[config.mk]
export PLATFORM = asap7
export DESIGN_NAME = fwd_hazard_scoreboard_flat
export DESIGN_NICKNAME = d
export VERILOG_FILES = /design/src/rtl/fwd_hazard_scoreboard_if.sv /design/src/rtl/fwd_hazard_scoreboard.sv /design/src/flat_wrapper.sv
export SDC_FILE = /design/constraint.sdc
export NUM_CORES = 1
export LEC_CHECK = 0
export BUFFER_PORTS_ARGS = -buffer_cell BUFx2_ASAP7_75t_R
export CAP_MARGIN = 20
export CORE_MARGIN = 2.5
export CORE_UTILIZATION = 43
export CORNER = TC
export CTS_BUF_LIST = BUFx4_ASAP7_75t_R BUFx8_ASAP7_75t_R
export DETAILED_ROUTE_END_ITERATION = 7
export GPL_ROUTABILITY_DRIVEN = 1
export PLACE_DENSITY_LB_ADDON = 0.15
export SLEW_MARGIN = 20
export SYNTH_ARGS = -nofsm -noshare
export SYNTH_HDL_FRONTEND = slang
export SYNTH_SLANG_ARGS = --single-unit
[constraint.sdc]
# times in ps, capacitances in fF
create_clock -name clk -period 711 [get_ports clk]
set_input_delay 142.2 -clock clk [delete_from_list [all_inputs] [get_ports clk]]
set_output_delay 142.2 -clock clk [all_outputs]
set_load 0.5 [all_outputs]
[src/rtl/fwd_hazard_scoreboard_if.sv]
// Pipeline-side bundle for the forwarding / hazard scoreboard: operand
// sources, EX/MEM and MEM/WB writeback info, long-latency issue/completion,
// and the resulting mux selects, stall and status.
interface fwd_hazard_scoreboard_if #(
  parameter int REG_ADDR_WIDTH = 5,
  parameter int NUM_RPORTS     = 2
);
  logic                                 id_exe_valid;
  logic [NUM_RPORTS*REG_ADDR_WIDTH-1:0] id_exe_reg_raddr;
  logic [REG_ADDR_WIDTH-1:0]            exe_mem_reg_waddr;
  logic                                 exe_mem_reg_wen;
  logic                                 exe_mem_is_load;
  logic [REG_ADDR_WIDTH-1:0]            mem_wb_reg_waddr;
  logic                                 mem_wb_reg_wen;
  logic                                 iss_valid;
  logic [REG_ADDR_WIDTH-1:0]            iss_waddr;
  logic                                 iss_ready;
  logic                                 cmpl_valid;
  logic [REG_ADDR_WIDTH-1:0]            cmpl_waddr;
  logic [NUM_RPORTS*2-1:0]              forwarding;
  logic                                 stall;
  logic                                 sb_err;
  logic [31:0]                          stall_cycles;

  // pipeline side
  modport master (
    output id_exe_valid, id_exe_reg_raddr, exe_mem_reg_waddr, exe_mem_reg_wen,
           exe_mem_is_load, mem_wb_reg_waddr, mem_wb_reg_wen, iss_valid,
           iss_waddr, cmpl_valid, cmpl_waddr,
    input  iss_ready, forwarding, stall, sb_err, stall_cycles
  );

  // scoreboard side
  modport slave (
    input  id_exe_valid, id_exe_reg_raddr, exe_mem_reg_waddr, exe_mem_reg_wen,
           exe_mem_is_load, mem_wb_reg_waddr, mem_wb_reg_wen, iss_valid,
           iss_waddr, cmpl_valid, cmpl_waddr,
    output iss_ready, forwarding, stall, sb_err, stall_cycles
  );
endinterface

[src/rtl/fwd_hazard_scoreboard.sv]
// Forwarding mux select, load-use / pending-write stall detection and a
// per-register scoreboard of outstanding long-latency writes.

// Per-source-port hazard check: picks the forwarding source and flags a stall.
module fwd_port_chk #(
  parameter int AW    = 5,
  parameter int CNT_W = 2
) (
  input  logic [AW-1:0]    src,
  input  logic [AW-1:0]    exe_waddr,
  input  logic             exe_wen,
  input  logic             exe_load,
  input  logic [AW-1:0]    mem_waddr,
  input  logic             mem_wen,
  input  logic             cmpl_valid,
  input  logic [AW-1:0]    cmpl_waddr,
  input  logic [CNT_W-1:0] cnt_s,
  output logic [1:0]       sel,
  output logic             hz
);
  logic nz, exe_hit, mem_hit, cmpl_hit;

  assign nz       = (src != '0);
  assign exe_hit  = nz && exe_wen && (exe_waddr == src);
  assign mem_hit  = nz && mem_wen && (mem_waddr == src);
  assign cmpl_hit = nz && cmpl_valid && (cmpl_waddr == src);

  // first match wins: youngest producer first, completion only when it is the last one pending
  always_comb begin
    sel = 2'b00;
    if (exe_hit && !exe_load)                   sel = 2'b01;
    else if (mem_hit)                           sel = 2'b10;
    else if (cmpl_hit && cnt_s == CNT_W'(1))    sel = 2'b11;
  end

  // load-use, or writes still pending after this cycle's completion
  assign hz = (exe_hit && exe_load) || (nz && (cnt_s > CNT_W'(cmpl_hit)));
endmodule

module fwd_hazard_scoreboard #(
  parameter int REG_ADDR_WIDTH = 5,
  parameter int NUM_RPORTS     = 2,
  parameter int MAX_PENDING    = 3,
  parameter int CNT_W          = $clog2(MAX_PENDING + 1)
) (
  input logic clk,
  input logic rst,
  fwd_hazard_scoreboard_if.slave bus
);
  localparam int AW    = REG_ADDR_WIDTH;
  localparam int NREGS = 2 ** REG_ADDR_WIDTH;

  logic [NREGS-1:0][CNT_W-1:0]      cnt;
  logic [NUM_RPORTS-1:0][AW-1:0]    src;
  logic [NUM_RPORTS-1:0][CNT_W-1:0] cnt_s;
  logic [NUM_RPORTS-1:0][1:0]       sel;
  logic [NUM_RPORTS-1:0]            hz;
  logic [NREGS-1:0]                 inc, dec, err;
  logic                             cmpl_iss;

  for (genvar p = 0; p < NUM_RPORTS; p++) begin : g_port
    assign src[p]   = bus.id_exe_reg_raddr[p*AW +: AW];
    assign cnt_s[p] = cnt[src[p]];
    fwd_port_chk #(.AW(AW), .CNT_W(CNT_W)) u_chk (
      .src        (src[p]),
      .exe_waddr  (bus.exe_mem_reg_waddr),
      .exe_wen    (bus.exe_mem_reg_wen),
      .exe_load   (bus.exe_mem_is_load),
      .mem_waddr  (bus.mem_wb_reg_waddr),
      .mem_wen    (bus.mem_wb_reg_wen),
      .cmpl_valid (bus.cmpl_valid),
      .cmpl_waddr (bus.cmpl_waddr),
      .cnt_s      (cnt_s[p]),
      .sel        (sel[p]),
      .hz         (hz[p])
    );
  end

  assign bus.forwarding = sel;
  assign bus.stall      = bus.id_exe_valid && (|hz);

  // a completion to the same register frees the slot this cycle
  assign cmpl_iss      = bus.cmpl_valid && (bus.cmpl_waddr == bus.iss_waddr);
  assign bus.iss_ready = (cnt[bus.iss_waddr] < CNT_W'(MAX_PENDING)) || cmpl_iss;

  // per-register issue/completion decode; x0 is never tracked
  always_comb begin
    inc = '0;
    dec = '0;
    err = '0;
    for (int r = 1; r < NREGS; r++) begin
      inc[r] = bus.iss_valid && bus.iss_ready && (bus.iss_waddr == AW'(r));
      dec[r] = bus.cmpl_valid && (bus.cmpl_waddr == AW'(r));
      err[r] = dec[r] && !inc[r] && (cnt[r] == '0);
    end
  end

  // pending counters and sticky error
  always_ff @(posedge clk) begin
    if (rst) begin
      cnt        <= '0;
      bus.sb_err <= 1'b0;
    end else begin
      for (int r = 1; r < NREGS; r++) begin
        if (inc[r] && !dec[r])                     cnt[r] <= cnt[r] + CNT_W'(1);
        else if (dec[r] && !inc[r] && cnt[r] != '0) cnt[r] <= cnt[r] - CNT_W'(1);
      end
      if (|err) bus.sb_err <= 1'b1;
    end
  end

  // saturating stall-cycle counter
  always_ff @(posedge clk) begin
    if (rst)                                  bus.stall_cycles <= '0;
    else if (bus.stall && bus.stall_cycles != '1) bus.stall_cycles <= bus.stall_cycles + 32'd1;
  end
endmodule

[src/flat_wrapper.sv]
// flat-port wrapper written by rule: the top's interface ports become plain ports
module fwd_hazard_scoreboard_flat 
#(
  parameter int REG_ADDR_WIDTH = 5,
  parameter int NUM_RPORTS     = 2,
  parameter int MAX_PENDING    = 3,
  parameter int CNT_W          = $clog2(MAX_PENDING + 1)
)
  (clk, rst, bus_id_exe_valid, bus_id_exe_reg_raddr, bus_exe_mem_reg_waddr, bus_exe_mem_reg_wen, bus_exe_mem_is_load, bus_mem_wb_reg_waddr, bus_mem_wb_reg_wen, bus_iss_valid, bus_iss_waddr, bus_cmpl_valid, bus_cmpl_waddr, bus_iss_ready, bus_forwarding, bus_stall, bus_sb_err, bus_stall_cycles);
  fwd_hazard_scoreboard_if #(.REG_ADDR_WIDTH(REG_ADDR_WIDTH), .NUM_RPORTS(NUM_RPORTS)) bus_i ();
  input logic clk;
  input logic rst;
  input wire logic [$bits(bus_i.id_exe_valid)-1:0] bus_id_exe_valid;
  input wire logic [$bits(bus_i.id_exe_reg_raddr)-1:0] bus_id_exe_reg_raddr;
  input wire logic [$bits(bus_i.exe_mem_reg_waddr)-1:0] bus_exe_mem_reg_waddr;
  input wire logic [$bits(bus_i.exe_mem_reg_wen)-1:0] bus_exe_mem_reg_wen;
  input wire logic [$bits(bus_i.exe_mem_is_load)-1:0] bus_exe_mem_is_load;
  input wire logic [$bits(bus_i.mem_wb_reg_waddr)-1:0] bus_mem_wb_reg_waddr;
  input wire logic [$bits(bus_i.mem_wb_reg_wen)-1:0] bus_mem_wb_reg_wen;
  input wire logic [$bits(bus_i.iss_valid)-1:0] bus_iss_valid;
  input wire logic [$bits(bus_i.iss_waddr)-1:0] bus_iss_waddr;
  input wire logic [$bits(bus_i.cmpl_valid)-1:0] bus_cmpl_valid;
  input wire logic [$bits(bus_i.cmpl_waddr)-1:0] bus_cmpl_waddr;
  output wire logic [$bits(bus_i.iss_ready)-1:0] bus_iss_ready;
  output wire logic [$bits(bus_i.forwarding)-1:0] bus_forwarding;
  output wire logic [$bits(bus_i.stall)-1:0] bus_stall;
  output wire logic [$bits(bus_i.sb_err)-1:0] bus_sb_err;
  output wire logic [$bits(bus_i.stall_cycles)-1:0] bus_stall_cycles;
  assign bus_i.id_exe_valid = bus_id_exe_valid;
  assign bus_i.id_exe_reg_raddr = bus_id_exe_reg_raddr;
  assign bus_i.exe_mem_reg_waddr = bus_exe_mem_reg_waddr;
  assign bus_i.exe_mem_reg_wen = bus_exe_mem_reg_wen;
  assign bus_i.exe_mem_is_load = bus_exe_mem_is_load;
  assign bus_i.mem_wb_reg_waddr = bus_mem_wb_reg_waddr;
  assign bus_i.mem_wb_reg_wen = bus_mem_wb_reg_wen;
  assign bus_i.iss_valid = bus_iss_valid;
  assign bus_i.iss_waddr = bus_iss_waddr;
  assign bus_i.cmpl_valid = bus_cmpl_valid;
  assign bus_i.cmpl_waddr = bus_cmpl_waddr;
  assign bus_iss_ready = bus_i.iss_ready;
  assign bus_forwarding = bus_i.forwarding;
  assign bus_stall = bus_i.stall;
  assign bus_sb_err = bus_i.sb_err;
  assign bus_stall_cycles = bus_i.stall_cycles;
  fwd_hazard_scoreboard #(.REG_ADDR_WIDTH(REG_ADDR_WIDTH), .NUM_RPORTS(NUM_RPORTS), .MAX_PENDING(MAX_PENDING), .CNT_W(CNT_W)) u_core (.clk(clk), .rst(rst), .bus(bus_i));
endmodule
# Yosys cells after proc, flatten, opt, wreduce, memory -nomap -nowiden
# Index checks and enable logic that the tools add are counted.
# totals
ff_bits	95
latch_bits	0
ram_bits	0
rom_bits	0
out_inout_bits	39
elab_cells	621
memories	0
# classes
add_sub_neg	63
n_mul	0
n_div	0
magnitude_cmp	6
eq_ne	72
shift	0
muxes	74
bitwise	0
n_reduce_logical	373
# op_table
operator	n
1-bit logical AND	210
5-bit == test (second input constant)	32
2-bit two-way mux	71
2-bit nonzero test	62
5-bit by 4-bit == test with 1-bit output (second input constant)	16
1-bit logical NOT	63
2-bit by 1-bit adder with 2-bit output (second input constant)	31
2-bit logical NOT	31
2-bit by 1-bit subtractor with 2-bit output (second input constant)	31
5-bit by 3-bit == test with 1-bit output (second input constant)	8
5-bit == test	7
32-bit by 1-bit adder with 32-bit output (second input constant)	1
32-bit inequality test (second input constant)	1
31-bit OR reduction	1
2-bit binary-select mux with 5-bit select	3
5-bit by 2-bit == test with 1-bit output (second input constant)	4
5-bit by 6-bit less-than comparator with 1-bit output (second input constant)	3
5-bit by 1-bit == test with 1-bit output (second input constant)	2
5-bit nonzero test	2
2-bit by 1-bit == test with 1-bit output (second input constant)	2
2-bit by 1-bit > comparator with 1-bit output	2
1-bit logical OR	3
2-bit less-than comparator (second input constant)	1
2-bit OR reduction	1

# Longest topological paths before layout
# Gate-level depths: netlist (run 1).
# logic_depth
word_depth	11
mapped_depth	13
mapped_depth_nobuf	10

# By module
# Synthesis (run 1) repeated with hierarchy kept, for this count alone.
# unflattened
hier_cells	1164
hier_area_um2	127.429
# by_module_without_submodules
mod	instances	cells_per_inst	area_per_inst_um2	seq_area_each_um2
fwd_hazard_scoreboard	1	1086	118.637	27.702
fwd_port_chk (u_core.g_port[0].u_chk)	1	38	4.418	0.000
fwd_port_chk (u_core.g_port[1].u_chk)	1	40	4.374	0.000

# Worst setup path after synthesis (run 1)
# No wires, ideal clock.
# synth_timing
path_kind	input port to output port
from	input bus_id_exe_reg_raddr[0]
to	output bus_stall
arrival_time_ps	455.6
required_ps	568.8
slack_ps	113.2
path_stages	10
path_cell_list	BUFx2 > BUFx2 > OR5x1 > OA211x2 > NAND2x1 > INVx1 > OA33x2 > AO31x2 > INVx2 > BUFx2
# synth_via
elab_chain_len	8
# synth_lines
item	line_no	source
start: declaration	flat_wrapper.sv:14	input wire logic [$bits(bus_i.id_exe_reg_raddr)-1:0] bus_id_exe_reg_raddr;
branches (longest 5 deep; another with 2-bit by 1-bit > comparator with 1-bit output)	n/a	
1-bit logical OR *	fwd_hazard_scoreboard.sv:37	assign hz = (exe_hit && exe_load) || (nz && (cnt_s > CNT_W'(cmpl_hit)));
2-bit OR reduction *	fwd_hazard_scoreboard.sv:80	assign bus.stall = bus.id_exe_valid && (|hz);
1-bit logical AND *	fwd_hazard_scoreboard.sv:80	
end: declaration	flat_wrapper.sv:26	output wire logic [$bits(bus_i.stall)-1:0] bus_stall;
# Every way passes the cells marked *. The select of a mux whose other input is x is not followed.

# Worst setup path in the final report (run 1)
# layout_timing
from	input bus_id_exe_reg_raddr[5]
to	output bus_stall
# The elaborated chain is that of the path after synthesis.

==> results.toml, run 1 <==
[clocking]
path_clk_slew_ps = 33
ctsResizeCount = 0
cts_tree = "built"
cts.hold.buffers_added = 0
cts_setup_buffers = 0
cts_made_buffers = 9
clock_path_buffers = 2
clk_latency_ps = 71
cts_root_buffer = "BUFx4"
h-tree-depth = 3
clock-sinks = 95

[floorplanning]
ios = 77
die-area_um2 = 509
num_rows = 64
start_util_pct = 43.9
die_height_um = 22.6
die_w_um = 22.6
core_area_um2 = 302

[worst_setup_path]
crit_required_ps = 569
cp_common_cell = "BUFx2"
cp_top_family = "buffers and inverters"
r2r_cells = 8
cp.depth = 11
worst_path_largest_cell_delay_ps = 48
start_kind = "primary input"
cp_max_fo = 39
arrival_ps = 496
cp-end-kind = "primary output"
critical_path_buf_inv_count = 4
critPathKind = "in -> out"
critPathSlowestCell = "BUFx2"
cp_cell_sequence = "BUFx2, BUFx6f, NAND2x1, OA211x2, OR3x1, AND3x1, OA21x2, NOR3x1, AO31x2, INVx2, BUFx2"

[route]
drtIter0Drc = 228
route.detailed.drc = 0
vias = 11356
wirelength_m2_um = 1480
detail-route-antenna-nets = 0
drt_first_pass_iters = 4
routed_via_density = 8.32
wl_per_cell_um = 2.68
routed_wirelength_um = 3660
route.m3.wl_um = 1700
m4_wirelength_um = 403

[cells_and_area]
num_antenna_cells = 0
multi_input_area_um2 = 92.7
final_layout_size_suffix_gt1_share_pct = 34.0
design_area_um2 = 140
nets = 1270
fill_cells = 1694
area_delta_synth_final_pct = 5.30
regArea_um2 = 27.7

[grt]
overflow = 0
use_m2_pct = 19.8
grt_pass1_wl_um = 5470
grt.total_usage_pct = 8.41
m3_usage_pct = 16.3
top_usage_layer = "M2"
grt_max_degree = 40
grtUsagem4_pct = 2.93
grt_pass1_vias = 9714

[flow_run]
cap_violations = 0

[synth]
synthDistinctLibCells = 34
synth_area_leaders = "DFFHQNx1 (21%), NAND2x1 (8.5%), OA211x2 (8.2%), OR3x1 (6.8%), OA21x2 (6.6%)"
seq_area_frac_synth_pct = 20.9
ys_ff_latch = 95
synth_cells = 1217
synthesis.area_um2 = 133
synth.top_cell.area_share_pct = 20.9
synth_warnings = 1
synth_area_per_cell_um2 = 0.109
yosysTopAreaCell = "DFFHQNx1"
syn_nets = 1255

[timing]
skew_ps = 6.47
setup_violations = 0
finalSetupTns_ps = 0
fin_crit_ps = 638
min_period_over_period_pct = 89.7
hold_ws_ps = 54.7
finalHoldViolations = 0
rsz0062_at_grt = "no"
relSlewSlack_pct = 50.8
maxSlewViolCount = 0
fmax_ghz = 1.57
worst_pin_slew_ps = 157

[place]
dp_hpwl_um = 2770
routabilityCongestion = 0.595
postPlaceCellArea_um2 = 137
port_buffers = 76

[pwr]
ir_drop_mv = 0.983
power.density_mw_per_mm2 = 2490
leakagePower_nw = 131

[outcome]
status = "finished, final reports clean"

[min_path]
min-delay-path-class = "reg -> reg"
hold_depth = 1
## sequential cells by signal (all words and copies together), names as in the netlist
signal,count
u_core.bus.stall_cycles,32
u_core.cnt,62
u_core.bus.sb_err,1
## worst reg2reg max path, delay by kind of cell (launching register included)
kind	cells	stage delay, ps
AOI/OAI and AO/OA	1	37
DFF	1	69
and+or+nand+nor	7	408
## final timing paths
path / from / to / slack [ps]
worst max-delay path: bus_id_exe_reg_raddr[5] / bus_stall / 73
worst min-delay path: u_core.bus.stall_cycles[18]$_SDFFE_PP0P_ / u_core.bus.stall_cycles[18]$_SDFFE_PP0P_ / 55
worst max register to register: u_core.bus.stall_cycles[4]$_SDFFE_PP0P_ / u_core.bus.stall_cycles[9]$_SDFFE_PP0P_ / 185
worst min register to register: u_core.bus.stall_cycles[18]$_SDFFE_PP0P_ / u_core.bus.stall_cycles[18]$_SDFFE_PP0P_ / 55
## through the flow
stage                     std cells  util [%]  worst slack, ps  total power [mW]
after global placement         1349      45.4             81.0             0.255
after global routing           1365      46.2             63.7             0.358
after floorplan                1217         -              113             0.242
final                          1365      46.2             73.1             0.348
after detailed placement       1349      45.4             80.6             0.255
after CTS                      1365      46.2             79.1             0.349
## logic make-up (layout without fill, tap and decap cells)
group | count (synthesis) | after routing | synth area share, %
simple gates | 502 | 502 | 34.7
buf+inv | 221 | 241 | 9.27
xor+xnor | 23 | 23 | 2.78
flops | 95 | 95 | 20.9
compound gates | 376 | 376 | 32.4
## synth_stat cells
master      n
INVx1     130
NAND2x1   129
OR3x1     103
DFFHQNx1   95
OA211x2    93
BUFx2      90
OA21x2     86
AND3x1     80
AO21x1     78
AND2x2     69
AOI21x1    41
OAI21x1    37
NOR2x1     35
OR4x1      26
XNOR2x2    14
AND4x1     13
OR2x2      13
OR5x1      12
NOR3x1     11
AND5x1      9
AOI211x1    9
XOR2x2      9
AO31x2      7
OA33x2      7
AO211x2     4
AOI22x1     3
OA222x2     3
AO221x1     2
AO33x2      2
NAND3x1     2
OA31x2      2
AO32x1      1
INVx2       1
OAI22x1     1
## placed cells by master, fill, tap and decap left out, types with 4 or more instances in the layout
cell and n:
BUFx2 76, OR2x2 13, AND5x1 9, NAND2x1 129
OR5x1 12, AO21x1 78, DFFHQNx1 95, OR4x1 26
AOI211x1 9, OA21x2 86, OA211x2 93, AO211x2 4
AOI21x1 41, XNOR2x2 14, BUFx4 10, AND3x1 80
OA33x2 7, AO31x2 7, OAI21x1 37, OR3x1 103
AND4x1 13, INVx1 130, AND2x2 69, BUFx3 15
NOR3x1 11, XOR2x2 9, NOR2x1 35
## layer usage
layer  share of wire, %  vias up
M1                    -     4337
M2                   40     6267
M3                   46      690
M4                   11       62
M5                  2.3        0
M6                    0        0
M7                    0        -
## layout make-up
type                       instances  area share, %
timing repair buffer              94           5.22
clock buffer                      10          0.730
sequential                        95           19.8
tap                              128           2.67
multi-input combinational        901           66.3
inverter                         131           4.11
clock inverter                     6           1.11
## report_power, final
part           total (mW)  leakage, nW  switching (mW)  internal (mW)
clock              0.0991         2.14          0.0668         0.0323
sequential          0.161         20.8         0.00218          0.159
combinational      0.0878          108          0.0503         0.0374
Note: power is estimated with default switching activity, not from simulation.
==> run 2: changes to the inputs <==
- ABC_AREA: unset -> 0
- PLACE_DENSITY_LB_ADDON: 0.15 -> unset
==> run 2 against run 1 <==
- routed wire length shrank 0.16%
- final area decreased by 0.42%
- hold slack improved by 1.1 ps
- global-route usage barely moved
- via count fell by 0.47%
- sequential cell count unchanged
- cell count is 0.29% lower
- non-clock buffer count down 4
- critical path type unchanged
==> results.toml, run 2 (synthesis gave the netlist of run 1 again) <==
[timing]
finalHoldViolations = 0
worst_pin_slew_ps = 225
fmax_ghz = 1.53
finalSetupTns_ps = 0
hold_ws_ps = 55.8
maxSlewViolCount = 0
setup_violations = 0
min_period_over_period_pct = 92.2
rsz0062_at_grt = "no"
relSlewSlack_pct = 29.7
skew_ps = 6.43
fin_crit_ps = 655

[cells_and_area]
largest_register_ffs = 62
final_cell_mix = "INVx1 (130), NAND2x1 (129), OR3x1 (103)"
area_delta_synth_final_pct = 4.86
top_register = "u_core.cnt"
mostFrequentLayoutCell = "INVx1"
instances_no_fill = 1361
final_layout_size_suffix_gt1_share_pct = 33.7
nets = 1266
num_antenna_cells = 0
biggestRegsByFlops = "u_core.cnt x62, u_core.bus.stall_cycles x32, u_core.bus.sb_err x1"
fin_util_pct = 46.0

[worst_setup_path]
worst_path_largest_cell_delay_ps = 62
start_kind = "primary input"
critPathSlowestCell = "OA211x2"
cp_common_cell = "BUFx2"
crit_required_ps = 569
cp-end-kind = "primary output"
cp_cell_sequence = "BUFx2, INVx1, OA211x2, OA21x2, AO21x1, AOI211x1, OA33x2, AO31x2, INVx2, BUFx2"
cp_max_fo = 26
cp_top_family = "compound AO/OA/AOI/OAI gates"
r2r_cells = 8
critPathKind = "in -> out"
critical_path_buf_inv_count = 4
arrival_ps = 513
cp.depth = 10

[grt]
overflow = 0
grt_max_degree = 64
grtUsagem4_pct = 3.02
use_m2_pct = 19.5
grt.total_usage_pct = 8.39
m3_usage_pct = 16.5
grt_pass1_wl_um = 5450
top_usage_layer = "M2"
grt_pass1_vias = 9873

[clocking]
cts_setup_buffers = 0
cts_made_buffers = 9
path_clk_slew_ps = 32
clk_latency_ps = 72
cts_root_buffer = "BUFx4"
ctsResizeCount = 0
h-tree-depth = 3
clock_path_buffers = 2
cts.hold.buffers_added = 0
clock-sinks = 95
cts_tree = "built"

[pwr]
pwr-share-seq_pct = 46.9
power.density_mw_per_mm2 = 2460
clock_power_share_pct = 27.2
p_sw_share_pct = 33.6
switchingPower_uw = 115
p_int_uw = 227
p_comb_share_pct = 25.9
ir_drop_mv = 1.01
leakagePower_nw = 130

[min_path]
min-delay-path-class = "reg -> reg"
hold_depth = 1

[place]
dp_hpwl_um = 2730
port_buffers = 76
routabilityCongestion = 0.591
dpl.cell_count = 1345

[floorplanning]
core_area_um2 = 302
die_w_um = 22.6
start_util_pct = 43.9
die-area_um2 = 509
num_rows = 64
ios = 77
die_height_um = 22.6

[route]
routed_via_density = 8.30
route.detailed.drc = 0
wl_per_cell_um = 2.69
vias = 11303
drt_first_pass_iters = 4
detail-route-antenna-nets = 0
drtIter0Drc = 291
routed_wirelength_um = 3660

[outcome]
status = "finished, final reports clean"

[flow_run]
cap_violations = 0
## run 2: layout make-up
cell class	count	area [µm²]
fillers	1679	163
multi-input cells	901	92.7
flip-flops and latches	95	27.7
repair buffers	90	7.00
inverters	131	5.74
well taps	128	3.73
clock inverters	6	1.25
clock buffers	10	1.02
## run 2: metrics by stage
step / total power, mW / setup WS, ps / cell area [µm²]
floorplan: 0.242 / 113 / 133
global placement: 0.255 / 72.2 / 137
detailed placement: 0.255 / 65.0 / 137
CTS: 0.344 / 64.3 / 139
global route: 0.353 / 43.4 / 139
finish: 0.343 / 55.7 / 139
## run 2: final timing paths
kind	startpoint	to	slack, ps
hold reg to reg	u_core.bus.stall_cycles[15]$_SDFFE_PP0P_	u_core.bus.stall_cycles[15]$_SDFFE_PP0P_	56
setup reg to reg	u_core.bus.stall_cycles[4]$_SDFFE_PP0P_	u_core.bus.stall_cycles[9]$_SDFFE_PP0P_	186
setup / recovery	bus_id_exe_reg_raddr[1]	bus_stall	56
hold / removal	u_core.bus.stall_cycles[15]$_SDFFE_PP0P_	u_core.bus.stall_cycles[15]$_SDFFE_PP0P_	56
## run 2: power groups by stage
stage               combinational, mW  clock [mW]  sequential [mW]
floorplan                      0.0744           0            0.167
global placement               0.0874           0            0.168
detailed placement             0.0876           0            0.168
CTS                            0.0878      0.0951            0.161
global route                   0.0919      0.0999            0.161
finish                         0.0887      0.0932            0.161
## run 2: layer usage
layer | part of all wire, % | vias to the layer above | wire length, µm
M7 | 0 | - | 0
M4 | 11 | 57 | 403
M2 | 40 | 6215 | 1460
M3 | 47 | 700 | 1710
M6 | 0.11 | 0 | 4
M5 | 2.0 | 2 | 73
M1 | - | 4329 | -
==> run 3: changes to the inputs <==
- PLACE_DENSITY: unset -> 0.73
==> run 3 against run 2 <==
- clock skew increased by 0.067 ps
- clock power increased by 2.6%
- routed wire length shrank 4.7%
- clock-buffer cell count is the same
- via count rose by 2.5%
- total power grew 0.67%
- core utilization hardly changed
- combinational power about the same
- sequential share of layout area barely moved
- critical path type unchanged
==> results.toml, run 3 (synthesis gave the netlist of run 1 again) <==
[timing]
finalSetupTns_ps = 0
rsz0062_at_grt = "no"
min_period_over_period_pct = 90.9
final.setup.worst_slack_ps = 64.5
maxSlewViolCount = 0
fmax_ghz = 1.55
skew_ps = 6.50
setup_violations = 0
worst_pin_slew_ps = 250
finalHoldViolations = 0
relSlewSlack_pct = 22.0
fin_crit_ps = 647

[cells_and_area]
nets = 1273
largest_register_ffs = 62
final_cell_mix = "INVx1 (130), NAND2x1 (129), OR3x1 (103)"
top_register = "u_core.cnt"
final_layout_size_suffix_gt1_share_pct = 34.1
fin_util_pct = 46.1
biggestRegsByFlops = "u_core.cnt x62, u_core.bus.stall_cycles x32, u_core.bus.sb_err x1"
instances_no_fill = 1368
num_antenna_cells = 0
area_delta_synth_final_pct = 4.97
mostFrequentLayoutCell = "INVx1"

[floorplanning]
num_rows = 64
die-area_um2 = 509
core_area_um2 = 302
ios = 77
die_w_um = 22.6
die_height_um = 22.6
start_util_pct = 43.9

[worst_setup_path]
rrSetupSlack_ps = 187
cp_common_cell = "BUFx2"
cp_cell_sequence = "BUFx2, INVx1, OA211x2, OR3x1, AND3x1, AOI211x1, OA33x2, AO31x2, INVx2, BUFx2"
cp-end-kind = "primary output"
r2r_start = "u_core.bus.stall_cycles[4]$_SDFFE_PP0P_"
cp_max_fo = 26
worst_path_largest_cell_delay_ps = 59
critPathKind = "in -> out"
arrival_ps = 504
start_kind = "primary input"
r2r_cells = 8
crit_required_ps = 569
reg2reg_to = "u_core.bus.stall_cycles[7]$_SDFFE_PP0P_"
critPathSlowestCell = "OA211x2"

[route]
routed_via_density = 8.47
detail-route-antenna-nets = 0
routed_wirelength_um = 3490
vias = 11591
wirelength_m2_um = 1240
m4_wirelength_um = 434
wl_per_cell_um = 2.55
drt_first_pass_iters = 5
drtIter0Drc = 409
route.m3.wl_um = 1690
route.detailed.drc = 0

[clocking]
ctsResizeCount = 0
cts_made_buffers = 9
h-tree-depth = 3
cts.hold.buffers_added = 0
cts_setup_buffers = 0
clk_latency_ps = 72
cts_root_buffer = "BUFx4"
clock_path_buffers = 2
cts_tree = "built"
path_clk_slew_ps = 33
clock-sinks = 95

[place]
dp_hpwl_um = 2630
port_buffers = 76
routabilityCongestion = 0.605
dpl.cell_count = 1352
preCtsSetupSlack_ps = 75.3

[pwr]
leakagePower_nw = 131
power.density_mw_per_mm2 = 2480
ir_drop_mv = 0.846

[min_path]
min-delay-path-class = "reg -> reg"
hold_end = "u_core.bus.stall_cycles[18]$_SDFFE_PP0P_"
min-delay-start = "u_core.bus.stall_cycles[18]$_SDFFE_PP0P_"
hold_depth = 1

[grt]
grt.total_usage_pct = 7.91
grt_pass1_vias = 9991
overflow = 0
grt_pass1_wl_um = 5240
grt_max_degree = 57

[outcome]
status = "finished, final reports clean"

[flow_run]
cap_violations = 0
run 3: cell count changes in the layout (fill, tap and decap cells not counted):
cell          previous run  this run
BUFx8                    0         1
INVx5                    1         0
CKINVDCx6p67             1         0
BUFx4                   10         9
BUFx6f                   4         2
BUFx3                   10        19
INVx8                    0         1
CKINVDCx5p33             2         1
INVx4                    1         2
INVx6                    0         1
run 3: worst max path at each step:
stage,startpoint,to,slack [ps]
after detailed placement,bus_id_exe_reg_raddr[1],bus_stall,75
after CTS,bus_id_exe_reg_raddr[1],bus_stall,74
after global routing,bus_id_exe_reg_raddr[1],bus_stall,54
after global placement,bus_id_exe_reg_raddr[1],bus_stall,82
final,bus_id_exe_reg_raddr[1],bus_stall,64
after floorplan,bus_id_exe_reg_raddr[0],bus_stall,113
run 3: cell type report:
cell class / instances / area [µm²]
repair buffers: 97 / 7.49
flip-flops and latches: 95 / 27.7
fillers: 1564 / 163
clock inverters: 6 / 0.831
well taps: 128 / 3.73
clock buffers: 10 / 1.09
inverters: 131 / 5.74
multi-input cells: 901 / 92.7
run 3: critical path: cells and delay by family:
family	cells	cell delay, ps
buf+inv	4	141
compound gates	4	149
simple gates	2	51
run 3: where the power goes:
part / leakage, nW / internal [mW] / switching, mW
registers: 20.8 / 0.159 / 0.00205
logic: 108 / 0.0378 / 0.0506
clock network: 2.09 / 0.0330 / 0.0626
run 3: layer usage:
metal	global-route usage, %	vias up	part of all wire [%]
M1	-	4343	-
M2	17.7	6282	36
M3	16.1	868	49
M4	2.50	92	12
M5	1.96	6	3.2
M6	0	0	0.057
M7	0	-	0
run 3: stage by stage:
stage / power, mW / hold slack (ps) / instance area [µm²]
floorplan: 0.242 / 53.9 / 133
global placement: 0.255 / 56.2 / 137
detailed placement: 0.255 / 56.9 / 137
CTS: 0.345 / 56.5 / 139
global route: 0.354 / 58.2 / 139
finish: 0.345 / 55.9 / 139
